<file path="src/rtl/alu_arbiter_if.sv">
// Requester, response and ALU-side signals of the shared-ALU arbiter.
// The slave side is the arbiter; the master side is the requesters plus the ALU.
interface alu_arbiter_if #(
  parameter int WIDTH = 64
);
  logic             req0_valid;
  logic             req0_ready;
  logic [2:0]       req0_op;
  logic [WIDTH-1:0] req0_a;
  logic [WIDTH-1:0] req0_b;
  logic             req1_valid;
  logic             req1_ready;
  logic [2:0]       req1_op;
  logic [WIDTH-1:0] req1_a;
  logic [WIDTH-1:0] req1_b;

  logic             rsp0_valid;
  logic [WIDTH-1:0] rsp0_result;
  logic             rsp0_zero;
  logic             rsp0_err;
  logic             rsp1_valid;
  logic [WIDTH-1:0] rsp1_result;
  logic             rsp1_zero;
  logic             rsp1_err;

  logic [2:0]       alu_operation;
  logic [WIDTH-1:0] alu_a;
  logic [WIDTH-1:0] alu_b;
  logic [WIDTH-1:0] alu_result;
  logic             alu_zero;

  modport slave (
    input  req0_valid, req0_op, req0_a, req0_b,
    input  req1_valid, req1_op, req1_a, req1_b,
    input  alu_result, alu_zero,
    output req0_ready, req1_ready,
    output rsp0_valid, rsp0_result, rsp0_zero, rsp0_err,
    output rsp1_valid, rsp1_result, rsp1_zero, rsp1_err,
    output alu_operation, alu_a, alu_b
  );

  modport master (
    output req0_valid, req0_op, req0_a, req0_b,
    output req1_valid, req1_op, req1_a, req1_b,
    output alu_result, alu_zero,
    input  req0_ready, req1_ready,
    input  rsp0_valid, rsp0_result, rsp0_zero, rsp0_err,
    input  rsp1_valid, rsp1_result, rsp1_zero, rsp1_err,
    input  alu_operation, alu_a, alu_b
  );
endinterface

</file>
<file path="src/rtl/alu_arbiter.sv">
// Round-robin sequencer sharing one ALU between two requesters; response 2 cycles after accept
// (LONG_LAT+1 for mul/div). Ready only in IDLE; responses are single-cycle pulses with no backpressure.
module alu_arbiter #(
  parameter int WIDTH    = 64,
  parameter int LONG_LAT = 4
) (
  input  logic          clk,
  input  logic          rst_n,
  alu_arbiter_if.slave  bus
);
  localparam logic [2:0] OP_NOP = 3'b000;
  localparam logic [2:0] OP_DIV = 3'b011;
  localparam logic [2:0] OP_MUL = 3'b100;

  typedef enum logic {IDLE, BUSY} state_t;

  state_t           state;
  logic             last;
  logic             owner;
  logic             div_zero;
  logic [3:0]       cnt;

  logic             gnt0;
  logic             gnt1;
  logic             idle;
  logic [2:0]       sel_op;
  logic [WIDTH-1:0] sel_a;
  logic [WIDTH-1:0] sel_b;
  logic             sel_dz;
  logic             sel_long;

  // last==1 means req1 was served most recently, so req0 wins the next tie.
  always_comb begin
    gnt0     = bus.req0_valid && (!bus.req1_valid || last);
    gnt1     = bus.req1_valid && (!bus.req0_valid || !last);
    idle     = (state == IDLE) && rst_n;
    sel_op   = gnt1 ? bus.req1_op : bus.req0_op;
    sel_a    = gnt1 ? bus.req1_a  : bus.req0_a;
    sel_b    = gnt1 ? bus.req1_b  : bus.req0_b;
    sel_dz   = (sel_op == OP_DIV) && (sel_b == '0);
    sel_long = ((sel_op == OP_MUL) || (sel_op == OP_DIV)) && !sel_dz;
  end

  assign bus.req0_ready = idle && gnt0;
  assign bus.req1_ready = idle && gnt1;

  always_ff @(posedge clk or negedge rst_n) begin
    if (!rst_n) begin
      state             <= IDLE;
      last              <= 1'b1;
      owner             <= 1'b0;
      div_zero          <= 1'b0;
      cnt               <= '0;
      bus.alu_operation <= OP_NOP;
      bus.alu_a         <= '0;
      bus.alu_b         <= '0;
      bus.rsp0_valid    <= 1'b0;
      bus.rsp0_result   <= '0;
      bus.rsp0_zero     <= 1'b0;
      bus.rsp0_err      <= 1'b0;
      bus.rsp1_valid    <= 1'b0;
      bus.rsp1_result   <= '0;
      bus.rsp1_zero     <= 1'b0;
      bus.rsp1_err      <= 1'b0;
    end else begin
      bus.rsp0_valid <= 1'b0;
      bus.rsp1_valid <= 1'b0;
      case (state)
        IDLE: begin
          if (gnt0 || gnt1) begin
            state             <= BUSY;
            owner             <= gnt1;
            last              <= gnt1;
            div_zero          <= sel_dz;
            cnt               <= sel_long ? 4'(LONG_LAT - 1) : 4'd0;
            // A zero divisor never reaches the ALU; it sees a no-op instead.
            bus.alu_operation <= sel_dz ? OP_NOP : sel_op;
            bus.alu_a         <= sel_a;
            bus.alu_b         <= sel_b;
          end
        end
        BUSY: begin
          if (cnt == 4'd0) begin
            state             <= IDLE;
            bus.alu_operation <= OP_NOP;
            bus.alu_a         <= '0;
            bus.alu_b         <= '0;
            if (owner) begin
              bus.rsp1_valid  <= 1'b1;
              bus.rsp1_result <= div_zero ? '0 : bus.alu_result;
              bus.rsp1_zero   <= div_zero ? 1'b1 : bus.alu_zero;
              bus.rsp1_err    <= div_zero;
            end else begin
              bus.rsp0_valid  <= 1'b1;
              bus.rsp0_result <= div_zero ? '0 : bus.alu_result;
              bus.rsp0_zero   <= div_zero ? 1'b1 : bus.alu_zero;
              bus.rsp0_err    <= div_zero;
            end
          end else begin
            cnt <= cnt - 4'd1;
          end
        end
        default: state <= IDLE;
      endcase
    end
  end
endmodule

</file>
<file path="src/flat_wrapper.sv">
// flat-port wrapper written by rule: the top's interface ports become plain ports
module alu_arbiter_flat 
#(
  parameter int WIDTH    = 64,
  parameter int LONG_LAT = 4
)
  (clk, rst_n, bus_req0_valid, bus_req0_op, bus_req0_a, bus_req0_b, bus_req1_valid, bus_req1_op, bus_req1_a, bus_req1_b, bus_alu_result, bus_alu_zero, bus_req0_ready, bus_req1_ready, bus_rsp0_valid, bus_rsp0_result, bus_rsp0_zero, bus_rsp0_err, bus_rsp1_valid, bus_rsp1_result, bus_rsp1_zero, bus_rsp1_err, bus_alu_operation, bus_alu_a, bus_alu_b);
  alu_arbiter_if #(.WIDTH(WIDTH)) bus_i ();
  input  logic clk;
  input  logic rst_n;
  input wire logic [$bits(bus_i.req0_valid)-1:0] bus_req0_valid;
  input wire logic [$bits(bus_i.req0_op)-1:0] bus_req0_op;
  input wire logic [$bits(bus_i.req0_a)-1:0] bus_req0_a;
  input wire logic [$bits(bus_i.req0_b)-1:0] bus_req0_b;
  input wire logic [$bits(bus_i.req1_valid)-1:0] bus_req1_valid;
  input wire logic [$bits(bus_i.req1_op)-1:0] bus_req1_op;
  input wire logic [$bits(bus_i.req1_a)-1:0] bus_req1_a;
  input wire logic [$bits(bus_i.req1_b)-1:0] bus_req1_b;
  input wire logic [$bits(bus_i.alu_result)-1:0] bus_alu_result;
  input wire logic [$bits(bus_i.alu_zero)-1:0] bus_alu_zero;
  output wire logic [$bits(bus_i.req0_ready)-1:0] bus_req0_ready;
  output wire logic [$bits(bus_i.req1_ready)-1:0] bus_req1_ready;
  output wire logic [$bits(bus_i.rsp0_valid)-1:0] bus_rsp0_valid;
  output wire logic [$bits(bus_i.rsp0_result)-1:0] bus_rsp0_result;
  output wire logic [$bits(bus_i.rsp0_zero)-1:0] bus_rsp0_zero;
  output wire logic [$bits(bus_i.rsp0_err)-1:0] bus_rsp0_err;
  output wire logic [$bits(bus_i.rsp1_valid)-1:0] bus_rsp1_valid;
  output wire logic [$bits(bus_i.rsp1_result)-1:0] bus_rsp1_result;
  output wire logic [$bits(bus_i.rsp1_zero)-1:0] bus_rsp1_zero;
  output wire logic [$bits(bus_i.rsp1_err)-1:0] bus_rsp1_err;
  output wire logic [$bits(bus_i.alu_operation)-1:0] bus_alu_operation;
  output wire logic [$bits(bus_i.alu_a)-1:0] bus_alu_a;
  output wire logic [$bits(bus_i.alu_b)-1:0] bus_alu_b;
  assign bus_i.req0_valid = bus_req0_valid;
  assign bus_i.req0_op = bus_req0_op;
  assign bus_i.req0_a = bus_req0_a;
  assign bus_i.req0_b = bus_req0_b;
  assign bus_i.req1_valid = bus_req1_valid;
  assign bus_i.req1_op = bus_req1_op;
  assign bus_i.req1_a = bus_req1_a;
  assign bus_i.req1_b = bus_req1_b;
  assign bus_i.alu_result = bus_alu_result;
  assign bus_i.alu_zero = bus_alu_zero;
  assign bus_req0_ready = bus_i.req0_ready;
  assign bus_req1_ready = bus_i.req1_ready;
  assign bus_rsp0_valid = bus_i.rsp0_valid;
  assign bus_rsp0_result = bus_i.rsp0_result;
  assign bus_rsp0_zero = bus_i.rsp0_zero;
  assign bus_rsp0_err = bus_i.rsp0_err;
  assign bus_rsp1_valid = bus_i.rsp1_valid;
  assign bus_rsp1_result = bus_i.rsp1_result;
  assign bus_rsp1_zero = bus_i.rsp1_zero;
  assign bus_rsp1_err = bus_i.rsp1_err;
  assign bus_alu_operation = bus_i.alu_operation;
  assign bus_alu_a = bus_i.alu_a;
  assign bus_alu_b = bus_i.alu_b;
  alu_arbiter #(.WIDTH(WIDTH), .LONG_LAT(LONG_LAT)) u_core (.clk(clk), .rst_n(rst_n), .bus(bus_i));
endmodule
</file>
<file path="config.mk">
export PLATFORM = ihp-sg13g2
export DESIGN_NAME = alu_arbiter_flat
export DESIGN_NICKNAME = d
export VERILOG_FILES = /design/src/rtl/alu_arbiter_if.sv /design/src/rtl/alu_arbiter.sv /design/src/flat_wrapper.sv
export SDC_FILE = /design/constraint.sdc
export NUM_CORES = 1
export LEC_CHECK = 0
export ABC_AREA = 1
export BUFFER_PORTS_ARGS = -buffer_cell sg13g2_buf_1
export CELL_PAD_IN_SITES_DETAIL_PLACEMENT = 1
export CELL_PAD_IN_SITES_GLOBAL_PLACEMENT = 1
export CORE_AREA = 22 22 295 244
export DETAILED_ROUTE_END_ITERATION = 8
export DIE_AREA = 0 0 317 266
export PLACE_DENSITY = 0.92
export REMOVE_ABC_BUFFERS = 1
export SLEW_MARGIN = 30
export SYNTH_ARGS = -nofsm -noshare
export SYNTH_HDL_FRONTEND = slang
export SYNTH_SLANG_ARGS = --single-unit
</file>
<file path="constraint.sdc">
create_clock -name clk -period 3.5 [get_ports clk]
set_clock_uncertainty 0.1 [all_clocks]
set_input_delay 0.175 -clock clk [delete_from_list [all_inputs] [get_ports clk]]
set_output_delay 0.175 -clock clk [all_outputs]
set_load 0.01 [all_outputs]
</file>
After elaboration in Yosys (flattened, before gate mapping). Cells that the tools add are included.

Bitwise operators: 2. Equal/unequal tests: 5. $add $sub $neg: 1. Reduce and logical (&&, ||, !) cells: 22. Muxes and demuxes: 27.

Operators by type and width (number): 2-to-1 mux 64 bit (6); case mux 64 bit (2 select lines) (2); zero test 64 bit (1); 2-to-1 mux 3 bit (4); 2-to-1 mux 1 bit (9); 2-to-1 mux 4 bit (2); case mux 4 bit (2 select lines) (1); logical AND 1 bit (7); != test 2 bit, second input constant (3); case mux 3 bit (2 select lines) (1); AND reduction 2 bit (3); AND reduction 3 bit (2); zero test 1 bit (4); zero test 4 bit (1); logical OR 1 bit (4); subtractor 4 x 1 -> 4 bit, second input constant (1); equality test 3 x 2 -> 1 bit, second input constant (1); equality test 3 bit, second input constant (1); 2-to-1 mux 2 bit (1); inverter 1 bit (2); case mux 1 bit (2 select lines) (1).

Flip-flop bits (word level): 273. Input bits: 331. Logic and storage cells: 73. Output and inout bits: 267.

Depth between registers and ports, before layout. Gate-level depths: netlist of run 1.

Word-level depth: 11. Mapped depth: 16. Mapped depth without buffers: 13.

Worst setup path before layout of run 1. Ideal clock, no wire load.

Kind: in2reg. Start: in bus_req1_valid. End: reg u_core.cnt[0]. Arrival: 1.155 ns. Buffers on the path: 4. Cell stages on the path: 14. Required time: 3.277 ns. Setup slack: 2.122 ns. Setup time: 0.123 ns. Cell sequence: buf_8 nand2_2 buf_8 nand2_2 buf_8 buf_8 nand2_1 o21ai_1 nor2_2 nand3_1 nor3_2 nand2_2 nand2_2 a21oi_1.

Longest elaborated chain between the ends: 9. Elaborated cells between the ends (all ways): 19. Classes of those cells: 3 x eq/ne; 5 x mux; 11 x reduce/logical.

RTL lines: start: declaration (line flat_wrapper.sv:15) `input wire logic [$bits(bus_i.req1_valid)-1:0] bus_req1_valid;`; logical AND 1 bit (line alu_arbiter.sv:35) `gnt1 = bus.req1_valid && (!bus.req0_valid || !last);`; 2-to-1 mux 64 bit / 2-to-1 mux 3 bit (equally long branches) (line alu_arbiter.sv:39, alu_arbiter.sv:37); zero test 64 bit / equality test 3 x 2 -> 1 bit (equally long branches) (line alu_arbiter.sv:40, alu_arbiter.sv:41); logical AND 1 bit (line alu_arbiter.sv:40) `sel_dz = (sel_op == OP_DIV) && (sel_b == '0);`; zero test 1 bit (line alu_arbiter.sv:41) `sel_long = ((sel_op == OP_MUL) || (sel_op == OP_DIV)) && !sel_dz;`; logical AND 1 bit (line alu_arbiter.sv:41); 2-to-1 mux 2 bit (line alu_arbiter.sv:75) `cnt <= sel_long ? 4'(LONG_LAT - 1) : 4'd0;`; 2-to-1 mux 4 bit (line alu_arbiter.sv:70) `if (gnt0 || gnt1) begin`; case mux 4 bit (2 select lines) (line alu_arbiter.sv:68) `case (state)`; end signal: assignment (line alu_arbiter.sv:75); end signal: assignment (line alu_arbiter.sv:100) `cnt <= cnt - 4'd1;`; end: declaration (line alu_arbiter.sv:21) `logic [3:0] cnt;`.

Parallel ways exist; a longest one is shown, timed or not. The select of a mux whose other input is x is not followed. A chain may end at the register's enable or synchronous reset.

Worst setup path in the final report of run 1.
Start: reg u_core.cnt[0]. End: reg, netlist name u_core.bus.rsp1_result[26].

Longest elaborated chain between the ends: 2.

RTL lines: zero test 4 bit (line alu_arbiter.sv:83) `if (cnt == 4'd0) begin`; AND reduction 3 bit (no line).

No other way between the ends.

==> impl_metrics.prom, run 1 <==
# TYPE chip_impl_metric gauge
chip_impl_metric{name="synthesis.area_per_instance",unit="um^2"} 15.38
chip_impl_metric{name="die_h",unit="um"} 266
chip_impl_metric{name="fillers",unit=""} 4252
chip_impl_metric{name="areaGrowthSynthToFinish",unit="%"} 35.30
chip_impl_metric{name="synth_warnings",unit=""} 1
chip_impl_metric{name="fraction_of_synthesized_cell_area_in_xor_and_xnor_cells",unit="%"} 0
chip_impl_info{name="element_type_at_the_critical_path_start",value="flop"} 1
chip_impl_metric{name="fp.dieArea",unit="um^2"} 84320
chip_impl_info{name="rsz0062_at_grt",value="no"} 1
chip_impl_metric{name="number_of_cts_inserted_buffers",unit=""} 44
chip_impl_metric{name="antenna_violations_before_repair",unit=""} 0
chip_impl_metric{name="finalWorstPathRequiredPeriod",unit="ns"} 2.351
chip_impl_metric{name="final_clock_period_utilization_by_the_worst_path",unit="%"} 67.16
chip_impl_info{name="most_common_cell_after_layout_fill_and_taps_aside",value="buf_1"} 1
chip_impl_metric{name="ctsHtreeMaxLevel",unit=""} 3
chip_impl_metric{name="leakage",unit="nW"} 1669
chip_impl_info{name="startpoint",value="u_core.cnt[0]"} 1
chip_impl_metric{name="remaining_drc_errors",unit=""} 0
chip_impl_metric{name="clk_pin_slew_worst_paths",unit="ns"} 0.03
chip_impl_info{name="worstReg2RegStart",value="u_core.cnt[0]"} 1
chip_impl_info{name="root_buffer_cell",value="buf_8"} 1
chip_impl_info{name="commonest_cells_after_routing_fill_and_taps_aside",value="buf_1 (790), o21ai_1 (361), dfrbpq_1 (273)"} 1
chip_impl_metric{name="routed_wire_length_per_instance",unit="um"} 38.59
chip_impl_metric{name="cts_max_path_buffers",unit=""} 3
chip_impl_metric{name="pins_over_their_fanout_limit",unit=""} 0
chip_impl_metric{name="fin_nets",unit=""} 2693
chip_impl_metric{name="routed_via_density",unit=""} 6.291
chip_impl_info{name="worstSetupEndpoint",value="u_core.bus.rsp1_result[26]"} 1
chip_impl_metric{name="postCtsSetupBuffers",unit=""} 0
chip_impl_metric{name="synthesized_area_fraction_occupied_by_and_or_nand_nor_cells",unit="%"} 18.92
chip_impl_metric{name="worst_skew_pair.late_latency",unit="ns"} 0.30
chip_impl_metric{name="finalSetupViolCount",unit=""} 0
chip_impl_metric{name="place.gp.congestion",unit=""} 0.6484
chip_impl_info{name="tritoncts",value="done"} 1
chip_impl_metric{name="grt_pass1_vias",unit=""} 15100
chip_impl_metric{name="timing.slew.headroom",unit="%"} 84.57
chip_impl_metric{name="synth.distinct_cells",unit=""} 17
chip_impl_metric{name="final_design_area_no_fill",unit="um^2"} 31860
chip_impl_metric{name="synthesis.area",unit="um^2"} 23550
chip_impl_metric{name="wire_length_of_the_first_global_routing_pass",unit="um"} 130300
chip_impl_metric{name="drt-pass1-iter-count",unit=""} 5
chip_impl_metric{name="portBuffers",unit=""} 597
chip_impl_info{name="yosys-top-cells-area",value="dfrbpq_1 (57%), o21ai_1 (14%), nand2_1 (8.0%)"} 1
chip_impl_metric{name="peak_supply_drop",unit="mV"} 8.219
chip_impl_metric{name="top_area_cell_type_share_of_the_netlist_area",unit="%"} 56.79
chip_impl_metric{name="yosys-mux-area-fraction",unit="%"} 0
chip_impl_metric{name="chipWidth",unit="um"} 317
chip_impl_metric{name="fmax",unit="GHz"} 0.4254
chip_impl_metric{name="drv.max_cap_violation_count",unit=""} 0
chip_impl_metric{name="place_area",unit="um^2"} 28240
chip_impl_metric{name="worst-slew-pin-transition",unit="ns"} 0.3868
chip_impl_metric{name="rows",unit=""} 58
chip_impl_metric{name="drt_iter0_markers",unit=""} 1250
chip_impl_metric{name="rr_worst_depth",unit=""} 10
chip_impl_metric{name="timing.final.max_slew_violations",unit=""} 0
chip_impl_metric{name="antenna_violating_nets_post_route",unit=""} 0
chip_impl_metric{name="worstPathMaxFanout",unit=""} 8
chip_impl_info{name="crit_type",value="flop to flop"} 1
chip_impl_metric{name="globalRouteOverflowTotal",unit=""} 0
chip_impl_metric{name="vias",unit=""} 14890
chip_impl_metric{name="grt_util_all_layers",unit="%"} 13.80
chip_impl_metric{name="tns",unit="ns"} 0
chip_impl_metric{name="synth-seq-area-share",unit="%"} 56.79
chip_impl_metric{name="ant_diodes",unit=""} 0
chip_impl_info{name="hp-class",value="primary input to flop"} 1
chip_impl_metric{name="synth_compound_gate_area_share",unit="%"} 14.33
chip_impl_metric{name="synth_seq_cells",unit=""} 273
chip_impl_metric{name="clkSinkCount",unit=""} 273
chip_impl_metric{name="drive_above_1_share",unit="%"} 2.704
chip_impl_info{name="synth_comb_area_leader",value="simple AND/OR/NAND/NOR gates"} 1
chip_impl_metric{name="worst-r2r-setup-slack",unit="ns"} 1.15
chip_impl_metric{name="total_power_of_the_final_layout",unit="mW"} 13.27
chip_impl_metric{name="finalHoldViolations",unit=""} 0
chip_impl_metric{name="design.core.area",unit="um^2"} 59770
chip_impl_metric{name="routed_wirelength",unit="um"} 91340
chip_impl_metric{name="power-per-cell-area",unit="nW/um^2"} 416.5
chip_impl_metric{name="cp_data_required_time",unit="ns"} 3.55
chip_impl_metric{name="cp_data_arrival_time",unit="ns"} 2.40
chip_impl_metric{name="ioPinCount",unit=""} 598
chip_impl_info{name="synth_area_leader_cell",value="dfrbpq_1"} 1
chip_impl_info{name="timing.rr.end",value="u_core.bus.rsp1_result[26]"} 1
chip_impl_metric{name="tapCellCount",unit=""} 0
chip_impl_metric{name="largest_net_degree_at_the_start_of_global_routing",unit=""} 9
chip_impl_info{name="run_status",value="completed"} 1
chip_impl_metric{name="place.detailed.hpwl",unit="um"} 66290
chip_impl_info{name="setup.worst_path.end_class",value="flop"} 1
chip_impl_metric{name="starting_density_of_the_core",unit="%"} 39.40
chip_impl_metric{name="cts.repair.resized",unit=""} 0
chip_impl_metric{name="postSynthCellCount",unit=""} 1531
synth_stat cells:
cell type and n:
dfrbpq_1 273, nor2_1 47, buf_1 38, nand2_1 260, nand2b_1 85, nand3_1 145
inv_2 1, nor3_1 3, buf_2 48, nand2_2 7, buf_8 13, o21ai_1 361
nor3_2 1, nor2_2 2, a21oi_1 11, inv_1 232, buf_4 4
state kept, by name (all words and copies together) (netlist names), 3 cells and up:
signal / flops
u_core.bus.rsp0_result: 64
u_core.bus.alu_a: 64
u_core.bus.rsp1_result: 64
u_core.bus.alu_b: 64
u_core.cnt: 4
u_core.bus.alu_operation: 3
logic make-up after synthesis:
family | after synthesis
buffers and inverters | 336
flip-flops | 273
AND/OR/NAND/NOR | 550
AO/OA/AOI/OAI | 372
worst max-delay path, stage by stage (launching register included):
cell and delay, ns:
dfrbpq_1 0.20, nor2_1 0.08, inv_1 0.07, nor3_1 0.17, nand2_1 0.24, nor2_1 0.34, buf_1 0.23, buf_1 0.23
buf_1 0.24, nand3_1 0.18, o21ai_1 0.11
power breakdown:
part	switching [mW]	total, mW	internal [mW]
clock network	1.02	2.91	1.89
logic	2.57	3.78	1.21
registers	0.549	6.58	6.04
total	4.13	13.3	9.13
through the flow:
step	utilization, %	hold slack [ns]	setup slack [ns]	instances
floorplan	-	0.1593	-1.411	1428
global placement	47.24	0.1752	1.396	2221
detailed placement	47.24	0.1733	1.234	2221
CTS	53.25	0.0003386	1.308	2365
global route	53.31	0.001709	0.9435	2367
finish	53.31	0.03323	1.149	2367
final cells by class:
| type | count | area (um^2) | share of cell area (%) |
|---|---|---|---|
| Clock buffer | 50 | 2072 | 6.503 |
| Timing Repair Buffer | 888 | 7312 | 22.95 |
| Clock inverter | 1 | 5.443 | 0.01708 |
| Sequential cell | 273 | 13370 | 41.97 |
| Inverter | 233 | 1270 | 3.986 |
| Multi-Input combinational cell | 922 | 7831 | 24.58 |
layer usage:
metal	track usage, %	share of wire, %	wire (um)
Metal2	36.44	53	48290
Metal3	19.33	39	36020
Metal4	1.719	7.6	6953
Metal5	0	0.084	77
how the worst min path moves through the flow:
stage | startpoint | end | cells after the start
5_1_grt | bus_req1_b[38] | u_core.bus.alu_b[38] | 5
3_5_place_dp | u_core.cnt[3] | u_core.cnt[3] | 2
3_3_place_gp | u_core.bus.alu_a[12] | u_core.bus.alu_a[12] | 2
2_1_floorplan | u_core.cnt[3] | u_core.cnt[3] | 2
4_1_cts | bus_req1_b[38] | u_core.bus.alu_b[38] | 5
6_report | bus_req1_b[38] | u_core.bus.alu_b[38] | 5
timing repair:
item / CTS / global route
endpoints found under the setup margin: 0 / 0
hold buffers: 93 / 2
hold endpoints to repair: 144 / 2
Power figures use the tool's default switching activity.
==> run 2, diff against run 1 <==
Settings changed: CORE_AREA 22 22 295 244 to 22 22 306 252, DIE_AREA 0 0 317 266 to 0 0 328 274, PLACE_DENSITY 0.92 to 0.86.
Clock period 3.5 ns to 2.3 ns, I/O delays scaled along.
==> impl_metrics.prom, run 2 (synthesized netlist as in run 1, its figures left out) <==
# TYPE chip_impl_metric gauge
chip_impl_metric{name="finalWorstPathRequiredPeriod",unit="ns"} 2.179
chip_impl_metric{name="rows",unit=""} 60
chip_impl_info{name="run_status",value="completed"} 1
chip_impl_metric{name="routed_wire_length_per_instance",unit="um"} 38.08
chip_impl_metric{name="dp_slack",unit="ns"} 0.3716
chip_impl_metric{name="routed_via_density",unit=""} 6.180
chip_impl_metric{name="starting_density_of_the_core",unit="%"} 36.60
chip_impl_info{name="root_buffer_cell",value="buf_16"} 1
chip_impl_info{name="setup.worst_path.end_class",value="flop"} 1
chip_impl_info{name="commonest_cells_after_routing_fill_and_taps_aside",value="buf_1 (788), o21ai_1 (361), dfrbpq_1 (273)"} 1
chip_impl_metric{name="fin_nets",unit=""} 2834
chip_impl_metric{name="peak_supply_drop",unit="mV"} 19.66
chip_impl_metric{name="dp.cells",unit=""} 2241
chip_impl_info{name="tritoncts",value="done"} 1
chip_impl_metric{name="crit_path_setup_slack_layout",unit="ns"} 0.1211
chip_impl_info{name="worstReg2RegStart",value="u_core.last"} 1
chip_impl_metric{name="drt_iter0_markers",unit=""} 1323
chip_impl_metric{name="portBuffers",unit=""} 597
chip_impl_metric{name="place_area",unit="um^2"} 28450
chip_impl_metric{name="grt_util_all_layers",unit="%"} 13.43
chip_impl_metric{name="cp_data_required_time",unit="ns"} 2.32
chip_impl_metric{name="drt-pass1-iter-count",unit=""} 5
chip_impl_metric{name="fp.dieArea",unit="um^2"} 89870
chip_impl_metric{name="postCtsSetupBuffers",unit=""} 0
chip_impl_metric{name="place.detailed.hpwl",unit="um"} 65290
chip_impl_metric{name="place.gp.congestion",unit=""} 0.6315
chip_impl_metric{name="vias",unit=""} 15500
chip_impl_metric{name="leakage",unit="nW"} 1834
chip_impl_info{name="element_type_at_the_critical_path_start",value="flop"} 1
chip_impl_metric{name="largest_net_degree_at_the_start_of_global_routing",unit=""} 9
chip_impl_metric{name="power-per-cell-area",unit="nW/um^2"} 609.2
chip_impl_metric{name="remaining_drc_errors",unit=""} 0
chip_impl_metric{name="worstPathMaxFanout",unit=""} 8
chip_impl_metric{name="ctsHtreeMaxLevel",unit=""} 3
chip_impl_metric{name="holdWs",unit="ns"} 0.03556
chip_impl_metric{name="worst_skew_pair.late_latency",unit="ns"} 0.26
chip_impl_metric{name="worst-slew-pin-transition",unit="ns"} 0.3267
chip_impl_metric{name="tns",unit="ns"} 0
chip_impl_info{name="most_common_cell_after_layout_fill_and_taps_aside",value="buf_1"} 1
chip_impl_metric{name="antenna_violations_before_repair",unit=""} 0
chip_impl_metric{name="clkSinkCount",unit=""} 273
chip_impl_metric{name="cts_max_path_buffers",unit=""} 3
chip_impl_metric{name="chipWidth",unit="um"} 328
chip_impl_metric{name="wire_length_of_the_first_global_routing_pass",unit="um"} 136300
chip_impl_metric{name="grt_pass1_vias",unit=""} 15630
chip_impl_info{name="crit_type",value="flop to flop"} 1
chip_impl_metric{name="die_h",unit="um"} 274
chip_impl_metric{name="areaGrowthSynthToFinish",unit="%"} 45.48
chip_impl_metric{name="ant_diodes",unit=""} 0
chip_impl_metric{name="ioPinCount",unit=""} 598
chip_impl_metric{name="final_clock_period_utilization_by_the_worst_path",unit="%"} 94.74
chip_impl_metric{name="number_of_cts_inserted_buffers",unit=""} 44
chip_impl_metric{name="drive_above_1_share",unit="%"} 3.429
chip_impl_metric{name="finalHoldViolations",unit=""} 0
chip_impl_info{name="startpoint",value="u_core.last"} 1
chip_impl_metric{name="fmax",unit="GHz"} 0.4589
chip_impl_metric{name="drv.max_cap_violation_count",unit=""} 0
chip_impl_metric{name="design.core.area",unit="um^2"} 64340
chip_impl_metric{name="final_design_area_no_fill",unit="um^2"} 34260
chip_impl_metric{name="pins_over_their_fanout_limit",unit=""} 0
chip_impl_info{name="rsz0062_at_grt",value="no"} 1
chip_impl_metric{name="fin_cells",unit=""} 2508
chip_impl_metric{name="timing.final.max_slew_violations",unit=""} 0
chip_impl_metric{name="cp_data_arrival_time",unit="ns"} 2.20
chip_impl_metric{name="timing.slew.headroom",unit="%"} 86.97
chip_impl_info{name="holdCritStartpoint",value="bus_req1_b[37]"} 1
chip_impl_metric{name="clk_pin_slew_worst_paths",unit="ns"} 0.03
chip_impl_metric{name="total_power_of_the_final_layout",unit="mW"} 20.87
chip_impl_metric{name="final_core_utilization",unit="%"} 53.25
chip_impl_metric{name="finalSetupViolCount",unit=""} 0
chip_impl_info{name="hp-class",value="primary input to flop"} 1
chip_impl_metric{name="routed_wirelength",unit="um"} 95500
chip_impl_metric{name="tapCellCount",unit=""} 0
chip_impl_metric{name="antenna_violating_nets_post_route",unit=""} 0
chip_impl_metric{name="globalRouteOverflowTotal",unit=""} 0
==> run 2: final timing paths <==
| path | to | slack, ns | cells past startpoint |
|---|---|---|---|
| worst max-delay path | u_core.bus.alu_a[3] | 0.12 | 10 |
| worst min-delay path | u_core.bus.alu_b[37] | 0.04 | 5 |
| worst max register to register | u_core.bus.alu_a[3] | 0.12 | 10 |
| worst min register to register | u_core.cnt[3] | 0.19 | 2 |
| max in group asynchronous | u_core.bus.rsp0_result[17] | 1.18 | 5 |
| min in group asynchronous | u_core.bus.alu_b[13] | 0.31 | 2 |
==> run 2: layout make-up <==
class / instances / area [um^2]
clock inverter: 1 / 5.443
clock buffer: 50 / 2268
inverter: 233 / 1270
fill: 4516 / 30080
timing repair buffer: 1029 / 9513
sequential: 273 / 13370
multi-input combinational: 922 / 7831
==> run 2: critical path, stage by stage, from the launching register on <==
cell,delay [ns]
dfrbpq_1,0.20
nand2_2,0.08
nand2_2,0.13
buf_2,0.17
buf_1,0.20
buf_2,0.18
buf_1,0.19
buf_2,0.18
o21ai_1,0.08
dlygate4sd3_1,0.39
o21ai_1,0.14
==> run 2: where the power goes <==
group / internal, mW / switching, mW / total (mW)
logic: 2.16 / 3.92 / 6.09
registers: 9.19 / 0.834 / 10.0
clock network: 3.16 / 1.60 / 4.76
==> run 2: routing by layer <==
metal	vias to the layer above	global-route usage (%)	share of wire, %	routed length (um)
Metal3	751	18.28	39	37030
Metal5	-	0	0.024	23
Metal2	7686	35.55	54	51310
Metal1	7061	-	-	-
Metal4	2	1.837	7.5	7131
==> run 2: what timing repair did <==
item	in CTS	in global routing
hold buffers	215	1
endpoints found under the hold margin	215	1
setup endpoints to repair	0	9
gates resized for setup	0	4
==> run 3, diff against run 2 <==
Settings changed: CORE_AREA 22 22 306 252 to 35 35 319 265, DIE_AREA 0 0 328 274 to 0 0 354 300, PLACE_DENSITY 0.86 to 0.8.
==> impl_metrics.prom, run 3 (synthesized netlist as in run 1, its figures left out) <==
# TYPE chip_impl_metric gauge
chip_impl_info{name="run_status",value="completed"} 1
chip_impl_metric{name="remaining_drc_errors",unit=""} 0
chip_impl_metric{name="dp_slack",unit="ns"} 0.4294
chip_impl_metric{name="dp.cells",unit=""} 2242
chip_impl_metric{name="rr_worst_depth",unit=""} 11
chip_impl_info{name="path_common_cell",value="buf_1"} 1
chip_impl_metric{name="timing.final.max_slew_violations",unit=""} 0
chip_impl_info{name="commonest_cells_after_routing_fill_and_taps_aside",value="buf_1 (797), o21ai_1 (361), dfrbpq_1 (273)"} 1
chip_impl_metric{name="worst_skew_pair.late_latency",unit="ns"} 0.26
chip_impl_metric{name="vias",unit=""} 14650
chip_impl_metric{name="rows",unit=""} 60
chip_impl_metric{name="largest_net_degree_at_the_start_of_global_routing",unit=""} 9
chip_impl_info{name="tritoncts",value="done"} 1
chip_impl_metric{name="ctsHtreeMaxLevel",unit=""} 3
chip_impl_metric{name="drt_iter0_markers",unit=""} 1136
chip_impl_metric{name="cts_max_path_buffers",unit=""} 3
chip_impl_info{name="hp-class",value="primary input to flop"} 1
chip_impl_metric{name="fp.dieArea",unit="um^2"} 106200
chip_impl_metric{name="hold_path_cell_cnt",unit=""} 4
chip_impl_metric{name="drt-metal2-wl",unit="um"} 52120
chip_impl_info{name="rsz0062_at_grt",value="no"} 1
chip_impl_metric{name="power-per-cell-area",unit="nW/um^2"} 617.7
chip_impl_metric{name="finalWorstPathRequiredPeriod",unit="ns"} 2.165
chip_impl_metric{name="grt_pass1_vias",unit=""} 15240
chip_impl_metric{name="antenna_violating_nets_post_route",unit=""} 0
chip_impl_metric{name="wire_length_of_the_first_global_routing_pass",unit="um"} 135500
chip_impl_info{name="cpLargestDelayFamily",value="buffers and inverters"} 1
chip_impl_metric{name="critical_path_depth",unit=""} 11
chip_impl_info{name="worst_path_max_delay_cell",value="dlygate4sd3_1"} 1
chip_impl_metric{name="routed_wire_length_per_instance",unit="um"} 39.51
chip_impl_metric{name="tapCellCount",unit=""} 0
chip_impl_metric{name="finalHoldViolations",unit=""} 0
chip_impl_metric{name="place.detailed.hpwl",unit="um"} 74350
chip_impl_metric{name="number_of_cts_inserted_buffers",unit=""} 44
chip_impl_metric{name="grt_util_all_layers",unit="%"} 11.46
chip_impl_metric{name="peak_supply_drop",unit="mV"} 10.32
chip_impl_metric{name="cp_slowest_stage_delay",unit="ns"} 0.43
chip_impl_info{name="crit_type",value="flop to flop"} 1
chip_impl_metric{name="leakage",unit="nW"} 1886
chip_impl_info{name="element_type_at_the_critical_path_start",value="flop"} 1
chip_impl_metric{name="starting_density_of_the_core",unit="%"} 36.60
chip_impl_info{name="most_common_cell_after_layout_fill_and_taps_aside",value="buf_1"} 1
chip_impl_metric{name="clkSinkCount",unit=""} 273
chip_impl_metric{name="chipWidth",unit="um"} 354
chip_impl_metric{name="fin_nets",unit=""} 2790
chip_impl_metric{name="fmax",unit="GHz"} 0.4619
chip_impl_metric{name="drv.max_cap_violation_count",unit=""} 0
chip_impl_metric{name="tns",unit="ns"} 0
chip_impl_metric{name="timing.critical_path.buf_inv",unit=""} 6
chip_impl_metric{name="finalSetupViolCount",unit=""} 0
chip_impl_metric{name="cp_data_required_time",unit="ns"} 2.34
chip_impl_metric{name="fin_cells",unit=""} 2464
chip_impl_metric{name="ant_diodes",unit=""} 0
chip_impl_metric{name="clk_pin_slew_worst_paths",unit="ns"} 0.03
chip_impl_metric{name="portBuffers",unit=""} 597
chip_impl_metric{name="timing.slew.headroom",unit="%"} 88.72
chip_impl_metric{name="postCtsSetupBuffers",unit=""} 0
chip_impl_metric{name="die_h",unit="um"} 300
chip_impl_metric{name="design.core.area",unit="um^2"} 64340
chip_impl_metric{name="ioPinCount",unit=""} 598
chip_impl_metric{name="routed_via_density",unit=""} 5.944
chip_impl_metric{name="pins_over_their_fanout_limit",unit=""} 0
chip_impl_metric{name="routed_wirelength",unit="um"} 97350
chip_impl_metric{name="globalRouteOverflowTotal",unit=""} 0
chip_impl_metric{name="drt-pass1-iter-count",unit=""} 4
chip_impl_metric{name="crit_path_setup_slack_layout",unit="ns"} 0.1352
chip_impl_metric{name="worstPathMaxFanout",unit=""} 8
chip_impl_metric{name="holdWs",unit="ns"} 0.03073
chip_impl_info{name="setup.worst_path.end_class",value="flop"} 1
chip_impl_metric{name="areaGrowthSynthToFinish",unit="%"} 42.37
chip_impl_metric{name="metal3_length",unit="um"} 40970
chip_impl_metric{name="detailroute.wirelength.metal4",unit="um"} 4260
chip_impl_metric{name="drive_above_1_share",unit="%"} 3.166
chip_impl_info{name="crit_chain",value="nand2_2, nand2_2, buf_1, buf_1, buf_2, buf_1, buf_2, nand2b_1, o21ai_1, dlygate4sd3_1, o21ai_1"} 1
chip_impl_metric{name="place.gp.congestion",unit=""} 0.6336
chip_impl_metric{name="final_clock_period_utilization_by_the_worst_path",unit="%"} 94.12
chip_impl_metric{name="antenna_violations_before_repair",unit=""} 0
chip_impl_metric{name="cp_data_arrival_time",unit="ns"} 2.20
chip_impl_metric{name="worst-slew-pin-transition",unit="ns"} 0.2827
chip_impl_info{name="root_buffer_cell",value="buf_16"} 1
[run 3: cell type report]
class / count / area (um^2)
multi-input combinational: 922 / 7831
inverter: 233 / 1270
fill: 4494 / 30810
sequential: 273 / 13370
timing repair buffer: 985 / 8780
clock buffer: 50 / 2268
clock inverter: 1 / 5.443
[run 3: path summary, 6_finish.rpt]
kind / startpoint / end / slack [ns]
max in group asynchronous: rst_n / u_core.bus.rsp0_result[20] / 1.28
min: bus_req1_a[5] / u_core.bus.alu_a[5] / 0.03
min in group asynchronous: rst_n / u_core.bus.alu_b[28] / 0.23
min reg2reg: u_core.cnt[3] / u_core.cnt[3] / 0.18
max reg2reg: u_core.last / u_core.bus.alu_a[60] / 0.14
max: u_core.last / u_core.bus.alu_a[60] / 0.14
[run 3: worst reg2reg max path: stages (launching register included)]
cell and delay, ns:
dfrbpq_1 0.19, nand2_2 0.06, nand2_2 0.13, buf_1 0.20, buf_1 0.19, buf_2 0.16
buf_1 0.18, buf_2 0.18, nand2b_1 0.10, o21ai_1 0.07, dlygate4sd3_1 0.43, o21ai_1 0.07
[run 3: through the flow]
step | total power, mW | util [%] | area, um^2
after floorplan | 12.45 | - | 22480
after global placement | 15.14 | 44.23 | 28460
after detailed placement | 15.42 | 44.23 | 28460
after CTS | 20.47 | 52.08 | 33510
after global routing | 21.62 | 52.11 | 33530
final | 20.71 | 52.11 | 33530
[run 3: power breakdown]
part	switching, mW	internal (mW)
Sequential	0.732	9.18
Clock	1.59	3.16
Combinational	3.95	2.08
Total	6.28	14.4
[run 3: repair_timing]
| item | CTS | global route |
|---|---|---|
| endpoints found under the hold margin | 192 | 1 |
| resized for setup | 0 | 3 |
| hold buffers | 170 | 1 |
| endpoints found under the setup margin | 0 | 6 |
[run 3: routing by layer]
layer | vias up | track usage [%] | share of wire, %
Metal1 | 6959 | - | -
Metal2 | 7229 | 29.14 | 54
Metal3 | 457 | 17.23 | 42
Metal4 | 0 | 0.7976 | 4.4
Metal5 | - | 0 | 0
